This run uses the ASAP7 PDK with modified .lib files. The gates' delay, capacitance and power values were changed, so the results differ from those of the original ASAP7. The other PDK files (.lef, .gds, wire RC) are unchanged.

<file path="src/rtl/i2c_request_arbiter.sv">
// ============================================================================
// Module   : i2c_request_arbiter
// Purpose  : Round-robin sharing of one I2C master between two requesters,
//            with launch pulse, watchdog timeout and status/read-data return.
// Revision : 1.0 - initial release
// ============================================================================
`default_nettype none

module i2c_request_arbiter #(
  parameter int TIMEOUT_CYCLES = 1023
) (
  input  logic       clock,
  input  logic       Reset,
  input  logic       ClockLocked,
  input  logic       Req0,
  input  logic       Req1,
  input  logic [6:0] Addr0,
  input  logic [6:0] Addr1,
  input  logic [7:0] Data0,
  input  logic [7:0] Data1,
  input  logic       RW0,
  input  logic       RW1,
  output logic       Grant0,
  output logic       Grant1,
  output logic       Done0,
  output logic       Done1,
  output logic       Error0,
  output logic       Error1,
  output logic [7:0] RdData,
  output logic       Busy,
  output logic       MasterGo,
  output logic [6:0] MasterAddr,
  output logic [7:0] MasterData,
  output logic       MasterRW,
  input  logic       MasterDone,
  input  logic       MasterAckError,
  input  logic [7:0] MasterRdData
);

  localparam int                c_cnt_w   = $clog2(TIMEOUT_CYCLES + 1);
  localparam logic [c_cnt_w-1:0] c_timeout = c_cnt_w'(TIMEOUT_CYCLES);
  localparam logic [c_cnt_w-1:0] c_cnt_one = c_cnt_w'(1);

  localparam logic [2:0] c_st_idle   = 3'd0;
  localparam logic [2:0] c_st_load   = 3'd1;
  localparam logic [2:0] c_st_go     = 3'd2;
  localparam logic [2:0] c_st_wait   = 3'd3;
  localparam logic [2:0] c_st_finish = 3'd4;

  logic [2:0]         state_q, state_d;
  logic               win_q, win_d;
  logic               last_q, last_d;
  logic [c_cnt_w-1:0] cnt_q, cnt_d;
  logic               err_q, err_d;
  logic [7:0]         rd_q, rd_d;
  logic [6:0]         maddr_q, maddr_d;
  logic [7:0]         mdata_q, mdata_d;
  logic               mrw_q, mrw_d;
  logic [c_cnt_w-1:0] cnt_inc;
  logic               granted;

  assign cnt_inc = cnt_q + c_cnt_one;

  always_comb begin
    state_d = state_q;
    win_d   = win_q;
    last_d  = last_q;
    cnt_d   = cnt_q;
    err_d   = err_q;
    rd_d    = rd_q;
    maddr_d = maddr_q;
    mdata_d = mdata_q;
    mrw_d   = mrw_q;
    case (state_q)
      c_st_idle: begin
        if (ClockLocked && (Req0 || Req1)) begin
          // On a tie the requester that was not served last wins.
          win_d   = (Req0 && Req1) ? ~last_q : Req1;
          state_d = c_st_load;
        end
      end
      c_st_load: begin
        maddr_d = win_q ? Addr1 : Addr0;
        mdata_d = win_q ? Data1 : Data0;
        mrw_d   = win_q ? RW1   : RW0;
        state_d = c_st_go;
      end
      c_st_go: begin
        cnt_d   = '0;
        err_d   = 1'b0;
        state_d = c_st_wait;
      end
      c_st_wait: begin
        cnt_d = cnt_inc;
        // A completion on the same cycle as expiry takes priority.
        if (MasterDone) begin
          err_d = MasterAckError;
          if (mrw_q) begin
            rd_d = MasterRdData;
          end
          state_d = c_st_finish;
        end else if (cnt_inc == c_timeout) begin
          err_d   = 1'b1;
          state_d = c_st_finish;
        end
      end
      c_st_finish: begin
        last_d  = win_q;
        state_d = c_st_idle;
      end
      default: state_d = c_st_idle;
    endcase
  end

  always_ff @(posedge clock or posedge Reset) begin
    if (Reset) begin
      state_q <= c_st_idle;
      win_q   <= 1'b0;
      last_q  <= 1'b1;
      cnt_q   <= '0;
      err_q   <= 1'b0;
      rd_q    <= 8'h00;
      maddr_q <= 7'h00;
      mdata_q <= 8'h00;
      mrw_q   <= 1'b0;
    end else begin
      state_q <= state_d;
      win_q   <= win_d;
      last_q  <= last_d;
      cnt_q   <= cnt_d;
      err_q   <= err_d;
      rd_q    <= rd_d;
      maddr_q <= maddr_d;
      mdata_q <= mdata_d;
      mrw_q   <= mrw_d;
    end
  end

  assign granted = (state_q == c_st_load) || (state_q == c_st_go) ||
                   (state_q == c_st_wait) || (state_q == c_st_finish);

  assign Grant0     = granted & ~win_q;
  assign Grant1     = granted &  win_q;
  assign Done0      = (state_q == c_st_finish) & ~win_q;
  assign Done1      = (state_q == c_st_finish) &  win_q;
  assign Error0     = Done0 & err_q;
  assign Error1     = Done1 & err_q;
  assign RdData     = rd_q;
  assign Busy       = (state_q != c_st_idle);
  assign MasterGo   = (state_q == c_st_go);
  assign MasterAddr = maddr_q;
  assign MasterData = mdata_q;
  assign MasterRW   = mrw_q;

endmodule

`default_nettype wire

</file>
<file path="config.mk">
export PLATFORM = asap7
export DESIGN_NAME = i2c_request_arbiter
export DESIGN_NICKNAME = d
export VERILOG_FILES = /design/src/rtl/i2c_request_arbiter.sv
export SDC_FILE = /design/constraint.sdc
export NUM_CORES = 1
export LEC_CHECK = 0
export BUFFER_PORTS_ARGS = -buffer_cell BUFx2_ASAP7_75t_R
export CAP_MARGIN = 20
export CORE_AREA = 1 1 8.5 10.1
export CORNER = WC
export DETAILED_ROUTE_END_ITERATION = 10
export DIE_AREA = 0 0 9.5 11.1
export PLACE_DENSITY_LB_ADDON = 0.12
export SETUP_SLACK_MARGIN = 2.0
export SLEW_MARGIN = 20
export SYNTH_ARGS = -nofsm -noshare
export SYNTH_HDL_FRONTEND = slang
export SYNTH_SLANG_ARGS = --single-unit
export WC_NLDM_LIB_FILES = /design/modified/asap7sc7p5t_AO_RVT_SS_nldm_211120.lib /design/modified/asap7sc7p5t_INVBUF_RVT_SS_nldm_220122.lib /design/modified/asap7sc7p5t_OA_RVT_SS_nldm_211120.lib /design/modified/asap7sc7p5t_SIMPLE_RVT_SS_nldm_211120.lib /design/modified/asap7sc7p5t_SEQ_RVT_SS_nldm_220123.lib
</file>
<file path="constraint.sdc">
# times in ps, capacitances in fF
create_clock -name clock -period 720 [get_ports clock]
set_clock_uncertainty 10 [all_clocks]
set_input_delay 144 -clock clock [delete_from_list [all_inputs] [get_ports clock]]
set_output_delay 144 -clock clock [all_outputs]
set_load 2 [all_outputs]
</file>
<file path="asap7_excerpts/config.mk">
# Excerpt of asap7/config.mk
# The design's config.mk overrides what is set with ?=.
export DONT_USE_CELLS          = *x1p*_ASAP7* *xp*_ASAP7*
export DONT_USE_CELLS          += SDF* ICG*
export PLACE_DENSITY ?= 0.60
export MIN_ROUTING_LAYER       ?= M2
export MIN_CLK_ROUTING_LAYER   ?= M4
export MAX_ROUTING_LAYER       ?= M7
</file>
<file path="asap7_excerpts/tech.lef">
# Excerpt of asap7/lef/asap7_tech_1x_201209.lef
LAYER M1
  TYPE ROUTING ;
  DIRECTION VERTICAL ;
  PITCH 0.036 ;
  WIDTH 0.018 ;
END M1
LAYER M2
  TYPE ROUTING ;
  DIRECTION HORIZONTAL ;
  WIDTH 0.018 ;
  PITCH 0.045 0.036 ;
END M2
LAYER M3
  TYPE ROUTING ;
  DIRECTION VERTICAL ;
  PITCH 0.036 ;
  WIDTH 0.018 ;
END M3
LAYER M4
  TYPE ROUTING ;
  DIRECTION HORIZONTAL ;
  PITCH 0.048 ;
  WIDTH 0.024 ;
END M4
LAYER M5
  TYPE ROUTING ;
  DIRECTION VERTICAL ;
  PITCH 0.048 ;
  WIDTH 0.024 ;
END M5
LAYER M6
  TYPE ROUTING ;
  DIRECTION HORIZONTAL ;
  PITCH 0.064 ;
  WIDTH 0.032 ;
END M6
LAYER M7
  TYPE ROUTING ;
  DIRECTION VERTICAL ;
  PITCH 0.064 ;
  WIDTH 0.032 ;
  TYPE ROUTING ;
  DIRECTION VERTICAL ;
END M7
# Excerpt of asap7/lef/asap7sc7p5t_28_R_1x_220121a.lef
SITE asap7sc7p5t
  CLASS CORE ;
  SIZE 0.054 BY 0.270 ;
END asap7sc7p5t
</file>
<file path="asap7_excerpts/setRC.tcl">
# Excerpt of asap7/setRC.tcl
# Resistance in kohm and capacitance in fF, per um of wire. Final timing uses extracted values instead.
set_layer_rc -layer M2 -resistance 4.62311E-02 -capacitance 1.84542E-01
set_layer_rc -layer M3 -resistance 3.63251E-02 -capacitance 1.53955E-01
set_layer_rc -layer M4 -resistance 2.03083E-02 -capacitance 1.89434E-01
set_layer_rc -layer M5 -resistance 1.93005E-02 -capacitance 1.71593E-01
set_layer_rc -layer M6 -resistance 1.18619E-02 -capacitance 1.76146E-01
set_layer_rc -layer M7 -resistance 1.25311E-02 -capacitance 1.47030E-01
set_wire_rc -signal -resistance 3.23151E-02 -capacitance 1.73323E-01
set_wire_rc -clock -resistance 5.13971E-02 -capacitance 1.44549E-01
</file>
<file path="asap7_excerpts/modified/cells.lib">
/* modified .lib (not the original values) */
/* An excerpt, not the whole library; the values are the modified ones that the flow read. It holds,
   for a selection of cell families, the type with the most total area after synthesis of the first
   run. It also covers part of the worst setup path after layout of the first run. Some of that
   path's arcs have their delay table, with only the index points near the path's slews and loads.
   Where several tables fit an arc's edges, the slowest sets its delay; tables that set no delay on
   this path are left out. Further tables are examples, with their first few index points only.
   Units and nominal conditions, the same in each file, are given once. Everything else is left out.
   */
/* /design/modified/asap7sc7p5t_AO_RVT_SS_nldm_211120.lib (modified) */
library (asap7sc7p5t_AO_RVT_SS_nldm_211120) {
  delay_model : table_lookup;
  capacitive_load_unit (1,ff);
  leakage_power_unit : "1pW";
  time_unit : "1ps";
  voltage_unit : "1V";
  nom_voltage : 0.63;
  lu_table_template (delay_template_7x7_x1) {
    variable_1 : input_net_transition;
    variable_2 : total_output_net_capacitance;
  }
  power_lut_template (power_template_7x7_x1) {
    variable_1 : input_transition_time;
    variable_2 : total_output_net_capacitance;
  }
  cell (AOI21x1_ASAP7_75t_R) {
    area : 0.11664;
    leakage_power () {
      value : 3273.87;
    }
    pin (Y) {
      direction : output;
      function : "(!A1 * !B) + (!A2 * !B)";
      timing () {
        related_pin : "A1";
        timing_sense : negative_unate;
        timing_type : combinational;
        cell_rise (delay_template_7x7_x1) {
          index_1 ("5, 10, 20");
          index_2 ("0.36, 0.72");
          values ( \
            "18.1872, 21.8991", \
            "19.9824, 23.7213", \
            "23.3799, 27.3014" \
          );
        }
      }
      internal_power () {
        related_pin : "B";
        when : "(!A1 * !A2)";
        rise_power (power_template_7x7_x1) {
          index_1 ("5, 10, 20");
          index_2 ("0.36, 0.72");
          values ( \
            "0.116378, 0.117803", \
            "0.114373, 0.115128", \
            "0.112058, 0.112802" \
          );
        }
      }
    }
    pin (A1) {
      direction : input;
      capacitance : 0.844149;
    }
    pin (A2) {
      direction : input;
      capacitance : 0.725989;
    }
    pin (B) {
      direction : input;
      capacitance : 0.874407;
    }
  }
}
/* /design/modified/asap7sc7p5t_INVBUF_RVT_SS_nldm_220122.lib (modified) */
library (asap7sc7p5t_INVBUF_RVT_SS_nldm_211120) {
  lu_table_template (delay_template_7x7_x1) {
    variable_1 : input_net_transition;
    variable_2 : total_output_net_capacitance;
  }
  cell (BUFx2_ASAP7_75t_R) {
    area : 0.0729;
    leakage_power () {
      value : 3338.04;
    }
    pin (Y) {
      direction : output;
      function : "A";
    }
    pin (A) {
      direction : input;
      capacitance : 0.491305;
    }
  }
  cell (BUFx6f_ASAP7_75t_R) {
    area : 0.1458;
    pin (Y) {
      direction : output;
      function : "A";
      timing () {
        related_pin : "A";
        timing_sense : positive_unate;
        timing_type : combinational;
        cell_fall (delay_template_7x7_x1) {
          index_1 ("10, 20, 40, 80");
          index_2 ("2.88, 5.76");
          values ( \
            "43.0527, 48.6933", \
            "48.9739, 54.7273", \
            "60.671, 66.4635", \
            "77.8952, 84.1233" \
          );
        }
      }
    }
    pin (A) {
      direction : input;
      capacitance : 1.08566;
    }
  }
  cell (INVx1_ASAP7_75t_R) {
    area : 0.04374;
    leakage_power () {
      value : 919.305;
    }
    pin (Y) {
      direction : output;
      function : "!A";
      timing () {
        related_pin : "A";
        timing_sense : negative_unate;
        timing_type : combinational;
        cell_rise (delay_template_7x7_x1) {
          index_1 ("5, 10");
          index_2 ("0.72, 1.44");
          values ( \
            "16.4938, 24.2747", \
            "19.4311, 27.2657" \
          );
        }
      }
    }
    pin (A) {
      direction : input;
      capacitance : 0.474588;
    }
  }
}
/* /design/modified/asap7sc7p5t_OA_RVT_SS_nldm_211120.lib (modified) */
library (asap7sc7p5t_OA_RVT_SS_nldm_211120) {
  lu_table_template (delay_template_7x7_x1) {
    variable_1 : input_net_transition;
    variable_2 : total_output_net_capacitance;
  }
  cell (OA211x2_ASAP7_75t_R) {
    area : 0.11664;
    leakage_power () {
      value : 3165.06;
    }
    pin (Y) {
      direction : output;
      function : "(A1 * B * C) + (A2 * B * C)";
      timing () {
        related_pin : "A1";
        timing_sense : positive_unate;
        timing_type : combinational;
        cell_rise (delay_template_7x7_x1) {
          index_1 ("5, 10");
          index_2 ("1.44, 2.88, 5.76");
          values ( \
            "37.8339, 44.3584, 55.2799", \
            "39.2214, 45.7299, 56.6646" \
          );
        }
      }
    }
    pin (A1) {
      direction : input;
      capacitance : 0.357489;
    }
    pin (A2) {
      direction : input;
      capacitance : 0.380308;
    }
    pin (B) {
      direction : input;
      capacitance : 0.288304;
    }
    pin (C) {
      direction : input;
      capacitance : 0.296373;
    }
  }
}
/* /design/modified/asap7sc7p5t_SIMPLE_RVT_SS_nldm_211120.lib (modified) */
library (asap7sc7p5t_SIMPLE_RVT_SS_nldm_211120) {
  lu_table_template (delay_template_7x7_x1) {
    variable_1 : input_net_transition;
    variable_2 : total_output_net_capacitance;
  }
  power_lut_template (power_template_7x7_x1) {
    variable_1 : input_transition_time;
    variable_2 : total_output_net_capacitance;
  }
  cell (AND2x2_ASAP7_75t_R) {
    area : 0.08748;
    leakage_power () {
      value : 2981.17;
    }
    pin (Y) {
      direction : output;
      function : "(A * B)";
      timing () {
        related_pin : "B";
        timing_sense : positive_unate;
        timing_type : combinational;
        cell_fall (delay_template_7x7_x1) {
          index_1 ("20, 40");
          index_2 ("1.44, 2.88, 5.76");
          values ( \
            "44.8324, 51.0845, 61.6956", \
            "54.41, 60.5476, 71.0384" \
          );
        }
      }
    }
    pin (A) {
      direction : input;
      capacitance : 0.478821;
    }
    pin (B) {
      direction : input;
      capacitance : 0.524715;
    }
  }
  cell (NAND2x1_ASAP7_75t_R) {
    area : 0.08748;
    leakage_power () {
      value : 1723.63;
    }
    pin (Y) {
      direction : output;
      function : "(!A) + (!B)";
      internal_power () {
        related_pin : "B";
        rise_power (power_template_7x7_x1) {
          index_1 ("5, 10, 20");
          index_2 ("0.72, 1.44, 2.88");
          values ( \
            "0.157931, 0.162871, 0.166464", \
            "0.151445, 0.15763, 0.161914", \
            "0.146408, 0.149744, 0.15599" \
          );
        }
      }
    }
    pin (A) {
      direction : input;
      capacitance : 0.924899;
    }
    pin (B) {
      direction : input;
      capacitance : 0.924444;
    }
  }
  cell (NAND2x2_ASAP7_75t_R) {
    area : 0.1458;
    pin (Y) {
      direction : output;
      function : "(!A) + (!B)";
      timing () {
        related_pin : "B";
        timing_sense : negative_unate;
        timing_type : combinational;
        cell_rise (delay_template_7x7_x1) {
          index_1 ("80, 160");
          index_2 ("1.44, 2.88");
          values ( \
            "52.7507, 67.1529", \
            "70.6498, 90.6969" \
          );
        }
      }
    }
    pin (A) {
      direction : input;
      capacitance : 1.79122;
    }
    pin (B) {
      direction : input;
      capacitance : 1.91095;
    }
  }
  cell (NOR2x1_ASAP7_75t_R) {
    area : 0.08748;
    leakage_power () {
      value : 2245.2;
    }
    pin (Y) {
      direction : output;
      function : "(!A * !B)";
      timing () {
        related_pin : "A";
        timing_sense : negative_unate;
        timing_type : combinational;
        cell_rise (delay_template_7x7_x1) {
          index_1 ("5, 10, 20");
          index_2 ("0.72, 1.44");
          values ( \
            "14.7814, 19.7105", \
            "16.5114, 21.4771", \
            "19.5063, 24.5091" \
          );
        }
      }
    }
    pin (A) {
      direction : input;
      capacitance : 0.799174;
    }
    pin (B) {
      direction : input;
      capacitance : 0.812306;
    }
  }
  cell (OR3x1_ASAP7_75t_R) {
    area : 0.08748;
    leakage_power () {
      value : 1129.64;
    }
    pin (Y) {
      direction : output;
      function : "(A) + (B) + (C)";
      timing () {
        related_pin : "A";
        timing_sense : positive_unate;
        timing_type : combinational;
        cell_rise (delay_template_7x7_x1) {
          index_1 ("5, 10");
          index_2 ("0.72, 1.44, 2.88");
          values ( \
            "20.7909, 26.0579, 36.1507", \
            "22.6757, 27.9687, 38.109" \
          );
        }
      }
    }
    pin (A) {
      direction : input;
      capacitance : 0.450327;
    }
    pin (B) {
      direction : input;
      capacitance : 0.41894;
    }
    pin (C) {
      direction : input;
      capacitance : 0.419368;
    }
  }
  cell (TIEHIx1_ASAP7_75t_R) {
    area : 0.04374;
    leakage_power () {
      value : 1.8282;
    }
    pin (H) {
      direction : output;
      function : "1";
    }
  }
  cell (XNOR2x2_ASAP7_75t_R) {
    area : 0.16038;
    pin (Y) {
      direction : output;
      function : "(A * B) + (!A * !B)";
      timing () {
        related_pin : "B";
        timing_sense : negative_unate;
        timing_type : combinational;
        when : "!A";
        cell_fall (delay_template_7x7_x1) {
          index_1 ("40, 80, 160");
          index_2 ("1.44, 2.88");
          values ( \
            "101.867, 111.175", \
            "114.694, 123.949", \
            "134.099, 143.359" \
          );
        }
      }
    }
    pin (A) {
      direction : input;
      capacitance : 0.694687;
    }
    pin (B) {
      direction : input;
      capacitance : 0.661269;
    }
  }
  cell (XOR2x2_ASAP7_75t_R) {
    area : 0.16038;
    leakage_power () {
      value : 4344.82;
    }
    pin (Y) {
      direction : output;
      function : "(A * !B) + (!A * B)";
    }
    pin (A) {
      direction : input;
      capacitance : 0.652386;
    }
    pin (B) {
      direction : input;
      capacitance : 0.69389;
    }
  }
}
/* /design/modified/asap7sc7p5t_SEQ_RVT_SS_nldm_220123.lib (modified) */
library (asap7sc7p5t_SEQ_RVT_SS_nldm_220123) {
  lu_table_template (delay_template_7x7) {
    variable_1 : input_net_transition;
    variable_2 : total_output_net_capacitance;
  }
  power_lut_template (passive_power_template_7x1) {
    variable_1 : input_transition_time;
  }
  cell (DFFASRHQNx1_ASAP7_75t_R) {
    area : 0.37908;
    leakage_power () {
      value : 4645.09;
    }
    pin (QN) {
      direction : output;
      function : "IQN";
      timing () {
        related_pin : "CLK";
        timing_sense : non_unate;
        timing_type : rising_edge;
        cell_fall (delay_template_7x7) {
          index_1 ("80, 160, 320");
          index_2 ("2.88, 5.76");
          values ( \
            "126.126, 146.472", \
            "141.629, 161.979", \
            "163.565, 183.902" \
          );
        }
      }
    }
    pin (CLK) {
      direction : input;
      capacitance : 0.464361;
      internal_power () {
        when : "(!D * !RESETN * !SETN * !QN)";
        rise_power (passive_power_template_7x1) {
          index_1 ("5, 10");
          values ( \
            "0.127361, 0.126418" \
          );
        }
      }
    }
    pin (D) {
      direction : input;
      capacitance : 0.564758;
    }
    pin (RESETN) {
      direction : input;
      capacitance : 0.753307;
    }
    pin (SETN) {
      direction : input;
      capacitance : 1.09826;
    }
    ff (IQN,IQNN) {
      clear : "!SETN";
      clocked_on : "CLK";
      next_state : "!D";
      preset : "!RESETN";
    }
  }
}
</file>
# results with the modified .lib
Cells and area after synthesis of the first run, for the excerpt's cell types
- instances and area (cell type ; count ; area of all instances (um2)):
    DFFASRHQNx1 ; 40 ; 15.163
    NAND2x1 ; 31 ; 2.712
    AOI21x1 ; 19 ; 2.216
    INVx1 ; 50 ; 2.187
    OA211x2 ; 16 ; 1.866
    BUFx2 ; 18 ; 1.312
    AND2x2 ; 9 ; 0.787
    OR3x1 ; 7 ; 0.612
    XOR2x2 ; 3 ; 0.481
    BUFx6f ; 3 ; 0.437
    XNOR2x2 ; 2 ; 0.321
    NOR2x1 ; 3 ; 0.262
    TIEHIx1 ; 1 ; 0.044
    types not in the excerpt (18) ; 50 ; 5.715
    total ; 252 ; 34.117

Worst setup path after layout of the first run, arc by arc
With extracted wires. A load is pins plus wire; the timer also models wire resistance, so a delay can differ from the table's value at that load.
- path kind: reg2out
- launch clock arrival: 143.9 ps
- arc by arc (cell type ; pins ; transitions ; input wire delay (ps) ; input slew (ps) ; load (fF) ; arc delay (ps)):
    DFFASRHQNx1 ; CLK -> QN ; rise -> fall ; 0.0 ; 92.3 ; 5.65 ; 147.9
    NAND2x2 ; B -> Y ; fall -> rise ; 0.4 ; 87.0 ; 1.84 ; 58.4
    XNOR2x2 ; B -> Y ; rise -> fall ; 0.2 ; 65.3 ; 1.39 ; 109.6
    AND2x2 ; B -> Y ; fall -> fall ; 0.1 ; 34.4 ; 1.23 ; 50.8
    BUFx6f ; A -> Y ; fall -> fall ; 0.1 ; 22.4 ; 2.25 ; 49.0
- data arrival time: 560.8 ps
- data required time: 566.0 ps
- slack: 5.2 ps

# results with the modified .lib
==> reports/metrics.csv, run 1 <==
stage,metric,value,unit
synthesis,netlist_instances,252,
setup_path,cpMaxStageDelayCell,DFFASRHQNx1,
placement,numPortBuffers,78,
floorplanning,die_area,105,um2
placement,dp_hpwl,486,um
placement,gp_congestion,0.515,
setup_path,start_kind,flop,
synthesis,syn_area,34.1,um2
cells_and_area,postLayoutCellArea,42.3,um2
synthesis,synth.distinct_cells,31,
grt,grt_max_degree,30,
floorplanning,start_util,51.4,%
sta,drv_slew,0,
sta,final-setup-viol-count,0,
synthesis,synth_area_leaders,"DFFASRHQNx1 (44%), NAND2x1 (7.9%), AOI21x1 (6.5%)",
placement,dp_slack,145,ps
setup_path,path_cells,"NAND2x2, XNOR2x2, AND2x2, BUFx6f",
synthesis,async_flop_share,100,%
min_path,min_path_cells,2,
cells_and_area,diodes,0,
floorplanning,die_width,9.50,um
floorplanning,coreArea,66.4,um2
routing,wl,622,um
cells_and_area,fillers,419,
sta,worst_pin_slew,228,ps
setup_path,critPathMaxStageDelay,148,ps
clock_tree,cts_tree,built,
grt,grtUsageTotal,7.73,%
setup_path,crit_type,flop to output pin,
setup_path,endpoint,Grant1,
clock_tree,numCtsBuffers,5,
job,max_cap_viol_count,0,
min_path,hp-class,input port to flop,
power,vdd_drop_max,1120,uV
sta,final.min_clock_period,715,ps
synthesis,synth_area_per_cell,0.135,um2
setup_path,cp.arrival,561,ps
clock_tree,cts_htree_levels,2,
routing,wl_per_cell,1.47,um
setup_path,worstPathMaxFanout,7,
grt,grt_pass1_vias,2437,
cells_and_area,layout.nets,403,
synthesis,seq_area_frac_synth,44.4,%
floorplanning,dieHeight,11.1,um
sta,fin_crit_sh,99.3,%
routing,drtAntennaViolNets,0,
routing,vias,2436,
placement,placed_area,41.1,um2
sta,max_freq,1.40,GHz
power,p_leak,563,nW
clock_tree,clockRootBuffer,BUFx2,
setup_path,endpoint_kind,output pin,
clock_tree,clkLatencyLatePin,147,ps
clock_tree,clock_sinks,40,
sta,maxSlewHeadroom,28.7,%
sta,hold_viol,0,
synthesis,synth_top_area_share,44.4,%
synthesis,ys_ff_latch,40,
floorplanning,io_pins,79,
power,p_per_area,5100,mW/mm2
run_status,outcome,"complete, no violations",
cells_and_area,drive_gt1_share,41.5,%
grt,grt_pass1_wl,1050,um
setup_path,critPathLaunch,state_q[0]$_DFFE_PP0P_,
setup_path,required,566,ps
sta,hold_slack,18.4,ps
setup_path,reg2reg_to,MasterData[2]$_DFFE_PP0P_,
grt,grt_overflow,0,
synthesis,yosysMostFrequentCell,INVx1,
cells_and_area,area_growth,23.9,%
synthesis,ys_warn_count,1,
sta,fin_ws,5.22,ps
synthesis,synth_top_area_cell,DFFASRHQNx1,
floorplanning,row_count,33,
synthesis,synthTopCellsByCount,"INVx1 (50), DFFASRHQNx1 (40), NAND2x1 (31)",
clock_tree,clock_path_buffers,2,
setup_path,ff2ff_path_depth,5,
setup_path,reg2reg_slack,168,ps
sta,rsz0062_at_grt,yes,
routing,avgViaCountPerCell,5.76,
setup_path,rr_startpoint,win_q$_DFFE_PP0P_,
synthesis,ys.flop_type,DFFASRHQNx1,
routing,drt-initial-drc-count,41,
clock_tree,clkTransAtPathRegs,100,ps
routing,drc_errors,0,
routing,drt_first_pass_iters,2,
[power breakdown]
part,internal [mW],total (mW),switching [mW]
registers,0.0479,0.0663,0.0183
clock network,0.00614,0.0229,0.0167
logic,0.0565,0.126,0.0693
total,0.111,0.215,0.104
[flip-flops by register name, indices dropped and copies added (netlist names)]
| signal | count |
|---|---|
| cnt_q | 10 |
| MasterAddr | 7 |
| RdData | 8 |
| win_q | 1 |
| err_q | 1 |
| state_q | 3 |
| MasterData | 8 |
| last_q | 1 |
| MasterRW | 1 |
[through the flow]
stage                     TNS, ps  power [mW]  instances  utilization [%]
after detailed placement        0       0.187        411             61.9
after CTS                   -3.68       0.216        421             63.4
after global routing        -69.6       0.228        423             63.7
final                           0       0.215        423             63.7
after global placement          0       0.186        411             61.9
after floorplan                 0       0.171        291                -
[worst max-delay path: cells and delay by family, from the launching register on]
kind / cells / cell delay [ps]
DFF: 1 / 148
xor gates and xnor gates: 1 / 110
and+or+nand+nor: 2 / 109
buffers and inverters: 1 / 49
[metal layers]
layer  routed length, um  track usage, %  vias up
M5                    53            4.56        0
M6                     0               0        0
M1                     -               -      967
M7                     0               0        -
M3                   305            15.6      137
M4                    58            2.89       61
M2                   204            15.0     1271
[cell usage in the layout, fill, tap and decap left out, drive strengths merged]
master,n
TIEHI,40
OAI22,2
DFFASRHQN,40
BUF,89
NOR2,3
OA22,1
AO32,1
OAI21,5
OR3,7
NAND2,31
AOI22,1
INV,55
XOR2,3
OA211,16
AO21,3
AND4,2
OR4,6
AND3,2
OR5,5
AOI21,19
OA21,13
OR2,2
XNOR2,2
AND2,9
[what timing repair did]
item                       CTS  global route
setup buffers                2             0
resized for setup            6             0
pin swaps                    1             0
setup endpoints to repair    4             4
hold buffers                 0             0
[cell families after synthesis]
| logic type | Yosys count | share of synthesized area (%) |
|---|---|---|
| buffers and inverters | 78 | 14.3 |
| flip-flops | 40 | 44.4 |
| AND/OR/NAND/NOR | 67 | 18.4 |
| AO/OA/AOI/OAI | 61 | 20.4 |
| other | 1 | 0.128 |
| XOR/XNOR | 5 | 2.35 |
[worst min path at each step]
stage	from	to	slack, ps
floorplan	MasterAddr[0]$_DFFE_PP0P_	MasterAddr[0]$_DFFE_PP0P_	77
global route	MasterRdData[6]	RdData[6]$_DFFE_PP0P_	3
global placement	MasterData[2]$_DFFE_PP0P_	MasterData[2]$_DFFE_PP0P_	81
finish	MasterRdData[6]	RdData[6]$_DFFE_PP0P_	18
CTS	MasterRdData[6]	RdData[6]$_DFFE_PP0P_	12
detailed placement	MasterAddr[6]$_DFFE_PP0P_	MasterAddr[6]$_DFFE_PP0P_	81
[final cells by class]
class / count / area [um2] / area share (%)
Clock buffer: 5 / 0.365 / 0.862
Clock inverter: 3 / 0.204 / 0.483
Inverter: 52 / 2.39 / 5.66
Multi-Input combinational cell: 133 / 14.1 / 33.3
Sequential cell: 40 / 15.2 / 35.9
Tap cell: 66 / 1.92 / 4.55
Tie cell: 40 / 1.75 / 4.14
Timing Repair Buffer: 84 / 6.39 / 15.1
Note: power is estimated with default switching activity, not from simulation.
==> run 2, diff against run 1 <==
Settings changed: PLACE_DENSITY from default to 0.8, PLACE_DENSITY_LB_ADDON 0.12 to default.
# results with the modified .lib
==> run 2 against run 1 <==
  * Combinational power about the same
  * Worst hold slack got worse by 0.44 ps
  * Utilization decreased by 0.066 points
  * Wire length up 4.7%
  * Sequential power shrank 2%
  * Worst setup slack better by 8.0 ps
  * Register-to-register slack gained 24 ps
  * Die area unchanged
  * Largest power group unchanged
  * Sequential share of layout area about the same
==> reports/metrics.csv, run 2 (synthesis results as in run 1) <==
stage,metric,value,unit,change
run_status,outcome,"complete, no violations",,unchanged
routing,wl,651,um,was 622 um
placement,numPortBuffers,78,,unchanged
routing,drt-initial-drc-count,46,,was 41
clock_tree,clkLatencyLatePin,148,ps,was 147 ps
setup_path,endpoint_kind,output pin,,unchanged
sta,fin_ws,13.2,ps,was 5.22 ps
routing,drtAntennaViolNets,0,,unchanged
floorplanning,row_count,33,,unchanged
grt,grt_max_degree,33,,was 30
routing,drt_first_pass_iters,3,,was 2
grt,grt_overflow,0,,unchanged
clock_tree,clkTransAtPathRegs,101,ps,was 100 ps
placement,gp_congestion,0.532,,was 0.515
cells_and_area,drive_gt1_share,41.3,%,was 41.5%
cells_and_area,post-route-util,63.6,%,was 63.7%
clock_tree,cts_tree,built,,unchanged
placement,dp_slack,148,ps,was 145 ps
power,p_per_area,5110,mW/mm2,was 5100 mW/mm2
cells_and_area,diodes,0,,unchanged
clock_tree,ctsHoldBuffers,0,,unchanged
floorplanning,dieHeight,11.1,um,unchanged
routing,vias,2489,,was 2436
grt,grtUsageTotal,7.81,%,was 7.73%
setup_path,start_kind,flop,,unchanged
cells_and_area,fin_cells,424,,was 423
job,max_cap_viol_count,0,,unchanged
cells_and_area,final_common_cell,BUFx2,,unchanged
floorplanning,io_pins,79,,unchanged
sta,rsz0062_at_grt,yes,,unchanged
cells_and_area,largest_reg_flops,10,,unchanged
setup_path,worstPathMaxFanout,3,,was 7
routing,avgViaCountPerCell,5.87,,was 5.76
floorplanning,die_area,105,um2,unchanged
min_path,hp-class,input port to flop,,unchanged
clock_tree,cts_htree_levels,2,,unchanged
sta,worst_pin_slew,231,ps,was 228 ps
floorplanning,coreArea,66.4,um2,unchanged
clock_tree,cts.repair.resized,0,,was 6
power,p_leak,561,nW,was 563 nW
sta,drv_slew,0,,unchanged
floorplanning,die_width,9.50,um,unchanged
cells_and_area,layout.nets,404,,was 403
placement,dp_hpwl,507,um,was 486 um
grt,grt_pass1_vias,2449,,was 2437
setup_path,required,566,ps,about the same
setup_path,crit_type,flop to output pin,,unchanged
sta,hold_viol,0,,unchanged
sta,final.min_clock_period,707,ps,was 715 ps
cells_and_area,fillers,380,,was 419
cells_and_area,top_register,cnt_q,,unchanged
floorplanning,start_util,51.4,%,unchanged
clock_tree,clock_path_buffers,2,,unchanged
routing,drc_errors,0,,unchanged
cells_and_area,area_growth,23.8,%,was 23.9%
clock_tree,clock_sinks,40,,unchanged
sta,maxSlewHeadroom,27.8,%,was 28.7%
cells_and_area,layout_common_cells,"BUFx2 (83), INVx1 (49), DFFASRHQNx1 (40), TIEHIx1 (40), NAND2x1 (31)",,"was BUFx2 (81), INVx1 (49), DFFASRHQNx1 (40), TIEHIx1 (40), NAND2x1 (30)"
grt,grt_pass1_wl,1060,um,was 1050 um
clock_tree,numCtsBuffers,5,,unchanged
sta,fin_crit_sh,98.2,%,was 99.3%
clock_tree,clockRootBuffer,BUFx2,,unchanged
sta,final-setup-viol-count,0,,unchanged
routing,wl_per_cell,1.54,um,was 1.47 um
sta,max_freq,1.41,GHz,was 1.40 GHz
placement,dp.cells,411,,unchanged
setup_path,cp.arrival,553,ps,was 561 ps
power,vdd_drop_max,1520,uV,was 1120 uV
## run 2: timing repair
action | CTS | global route
setup buffers | 2 | 3
setup endpoints to repair | 5 | 4
pin swaps | 0 | 0
## run 2: per-stage QoR
stage	hold slack [ps]	total power, mW	instance area (um2)	TNS (ps)
global route	7.75	0.227	42.2	-18.8
detailed placement	81.3	0.187	41.1	0
global placement	80.4	0.185	41.1	0
finish	18.0	0.216	42.2	0
CTS	15.3	0.215	42.0	0
floorplan	77.4	0.171	35.8	0
## run 2: layer usage
layer,routed length (um),global-route usage (%),vias up,share of wire (%)
M1,-,-,969,-
M3,330,16.0,177,51
M6,0,0,0,0
M2,195,14.9,1290,30
M5,46,3.96,0,7.1
M4,78,3.44,53,12
M7,0,0,-,0
## run 2: path summary, 6_finish.rpt
kind | start | endpoint | slack (ps) | depth (start not counted)
min in group asynchronous | Reset | cnt_q[8]$_DFFE_PP0P_ | 48 | 2
max in group asynchronous | Reset | RdData[5]$_DFFE_PP0P_ | 443 | 3
setup / recovery | state_q[0]$_DFFE_PP0P_ | Grant0 | 13 | 4
hold / removal | MasterRdData[6] | RdData[6]$_DFFE_PP0P_ | 18 | 2
hold reg to reg | MasterAddr[1]$_DFFE_PP0P_ | MasterAddr[1]$_DFFE_PP0P_ | 78 | 1
setup reg to reg | win_q$_DFFE_PP0P_ | MasterData[0]$_DFFE_PP0P_ | 192 | 5
## run 2: critical path: stages, from the launching register on
cell	delay [ps]
DFFASRHQNx1	123
NAND2x1	67
XNOR2x2	111
AND2x2	47
BUFx2	59
## run 2: cell type report
| cell class | count | area [um2] | share of cell area (%) |
|---|---|---|---|
| Clock buffer | 7 | 0.598 | 1.42 |
| Clock inverter | 1 | 0.0875 | 0.207 |
| Inverter | 52 | 2.38 | 5.63 |
| Multi-Input combinational cell | 133 | 14.0 | 33.2 |
| Sequential cell | 40 | 15.2 | 35.9 |
| Tap cell | 66 | 1.92 | 4.56 |
| Tie cell | 40 | 1.75 | 4.14 |
| Timing Repair Buffer | 85 | 6.30 | 14.9 |
## run 2: power by group
group          leakage [nW]  total (mW)  switching, mW  internal [mW]
Sequential              114      0.0649         0.0169         0.0479
Clock                  16.9      0.0262         0.0171        0.00907
Combinational           430       0.125         0.0701         0.0541
==> run 3, diff against run 2 <==
Settings changed: PLACE_DENSITY 0.8 to 0.78.
# results with the modified .lib
==> run 3 against run 2 <==
  * Utilization increased by 0.37 points
  * Worst setup slack worse by 1.4 ps
  * Count of clock-buffer cells in the layout down 2
==> reports/metrics.csv, run 3 (synthesis results as in run 1) <==
stage,metric,value,unit,change
clock_tree,cts_htree_levels,2,,unchanged
routing,drt-initial-drc-count,84,,was 46
clock_tree,ctsHoldBuffers,0,,unchanged
grt,grt_overflow,0,,unchanged
grt,grt_pass1_vias,2440,,was 2449
cells_and_area,largest_reg_flops,10,,unchanged
setup_path,worstPathMaxFanout,3,,unchanged
setup_path,cpMaxStageDelayCell,DFFASRHQNx1,,unchanged
setup_path,crit_type,flop to output pin,,unchanged
floorplanning,coreArea,66.4,um2,unchanged
routing,drt_first_pass_iters,2,,was 3
placement,numPortBuffers,78,,unchanged
floorplanning,die_area,105,um2,unchanged
sta,max_freq,1.41,GHz,about the same
setup_path,critPathMaxStageDelay,137,ps,was 123 ps
floorplanning,start_util,51.4,%,unchanged
routing,drtAntennaViolNets,0,,unchanged
power,vdd_drop_max,1510,uV,was 1520 uV
cells_and_area,layout_common_cells,"BUFx2 (81), INVx1 (48), DFFASRHQNx1 (40), TIEHIx1 (40), NAND2x1 (30)",,"was BUFx2 (83), INVx1 (49), DFFASRHQNx1 (40), TIEHIx1 (40), NAND2x1 (31)"
clock_tree,clock_path_buffers,2,,unchanged
setup_path,cp.arrival,554,ps,was 553 ps
setup_path,cpLargestDelayFamily,flip-flops,,unchanged
run_status,outcome,"complete, no violations",,unchanged
sta,final.min_clock_period,708,ps,was 707 ps
grt,grtUsageTotal,7.81,%,about the same
cells_and_area,final_common_cell,BUFx2,,unchanged
floorplanning,dieHeight,11.1,um,unchanged
cells_and_area,drive_gt1_share,42.1,%,was 41.3%
clock_tree,clock_sinks,40,,unchanged
cells_and_area,seq_area,15.2,um2,unchanged
cells_and_area,top_register,cnt_q,,unchanged
routing,drc_errors,0,,unchanged
clock_tree,clkLatencyLatePin,151,ps,was 148 ps
power,p_per_area,5170,mW/mm2,was 5110 mW/mm2
routing,avgViaCountPerCell,5.78,,was 5.87
placement,dp_hpwl,503,um,was 507 um
routing,wl,651,um,unchanged
sta,maxSlewHeadroom,27.8,%,about the same
placement,gp_congestion,0.516,,was 0.532
routing,vias,2456,,was 2489
setup_path,endpoint_kind,output pin,,unchanged
clock_tree,clockRootBuffer,BUFx2,,unchanged
clock_tree,numCtsBuffers,5,,unchanged
floorplanning,die_width,9.50,um,unchanged
cells_and_area,fillers,379,,was 380
setup_path,required,566,ps,about the same
placement,dp_slack,143,ps,was 148 ps
sta,final-setup-viol-count,0,,unchanged
sta,worst_pin_slew,231,ps,about the same
setup_path,crit_buf_inv,1,,unchanged
cells_and_area,layout.nets,405,,was 404
clock_tree,cts_tree,built,,unchanged
setup_path,start_kind,flop,,unchanged
routing,wl_per_cell,1.53,um,was 1.54 um
sta,fin_ws,11.8,ps,was 13.2 ps
power,p_leak,569,nW,was 561 nW
grt,grt_pass1_wl,1040,um,was 1060 um
sta,rsz0062_at_grt,yes,,unchanged
clock_tree,clkTransAtPathRegs,104,ps,was 101 ps
grt,grt_max_degree,29,,was 33
sta,tns,0,ps,unchanged
job,max_cap_viol_count,0,,unchanged
cells_and_area,multi_input_area,14.1,um2,was 14.0 um2
floorplanning,io_pins,79,,unchanged
sta,hold_viol,0,,unchanged
power,power.total,220,uW,was 216 uW
sta,hold_slack,16.4,ps,was 18.0 ps
sta,fin_crit_sh,98.4,%,was 98.2%
min_path,hp-class,input port to flop,,unchanged
sta,drv_slew,0,,unchanged
cells_and_area,diodes,0,,unchanged
floorplanning,row_count,33,,unchanged
setup_path,path_cells,"NAND2x2, XNOR2x2, AND2x2, BUFx6f",,"was NAND2x1, XNOR2x2, AND2x2, BUFx2"
cells_and_area,area_growth,24.5,%,was 23.8%
==> run 3: changes by cell type in the layout (fill, tap and decap cells not counted), sizes merged <==
cell  previous run  this run
BUF             92        91
INV             53        55
==> run 3: worst paths after layout <==
check                                          start                        end  cells after the start  slack (ps)
max in group asynchronous                      Reset       cnt_q[4]$_DFFE_PP0P_                      3         442
min in group asynchronous                      Reset  MasterData[3]$_DFFE_PP0P_                      2          38
min                                  MasterRdData[1]      RdData[1]$_DFFE_PP0P_                      2          16
max                           state_q[0]$_DFFE_PP0P_                     Grant0                      4          12
max reg2reg                   state_q[0]$_DFFE_PP0P_      RdData[6]$_DFFE_PP0P_                      6         134
min reg2reg                MasterData[2]$_DFFE_PP0P_  MasterData[2]$_DFFE_PP0P_                      1          77
==> run 3: layout make-up <==
type                       instances  share of cell area, %
sequential                        40                   35.7
multi-input combinational        133                   33.2
timing repair buffer              86                   15.4
inverter                          52                   5.63
tap                               66                   4.53
tie                               40                   4.12
clock buffer                       5                  0.858
clock inverter                     3                  0.618
==> run 3: timing repair <==
action,CTS,global route
endpoints found under the setup margin,5,4
setup buffers,4,2
pin swaps,0,1
resized for setup,0,6
==> run 3: metrics by stage <==
stage / utilization [%] / area, um2 / instances
after global routing: 64.0 / 42.5 / 425
after global placement: 61.9 / 41.1 / 411
after detailed placement: 61.9 / 41.1 / 411
final: 64.0 / 42.5 / 425
after floorplan: - / 35.8 / 291
after CTS: 63.4 / 42.1 / 423
==> run 3: metal layers <==
metal  wire (um)  GRT usage [%]  vias to the layer above
M1             -              -                      971
M2           198           14.2                     1281
M3           338           16.5                      148
M4            64           3.13                       56
M5            51           4.40                        0
M6             0              0                        0
M7             0              0                        -
==> run 3: worst reg2reg max path, delay by kind of cell, from the launching register on <==
kind / cells / stage delay, ps
AOI/OAI and AO/OA: 1 / 42
buffers and inverters: 3 / 177
DFF: 1 / 137
and+or+nand+nor: 2 / 189
==> run 3: power by group <==
group | switching, mW | internal, mW | leakage [nW]
logic | 0.0709 | 0.0575 | 441
registers | 0.0180 | 0.0479 | 114
clock network | 0.0180 | 0.00674 | 13.9
total | 0.107 | 0.112 | 569
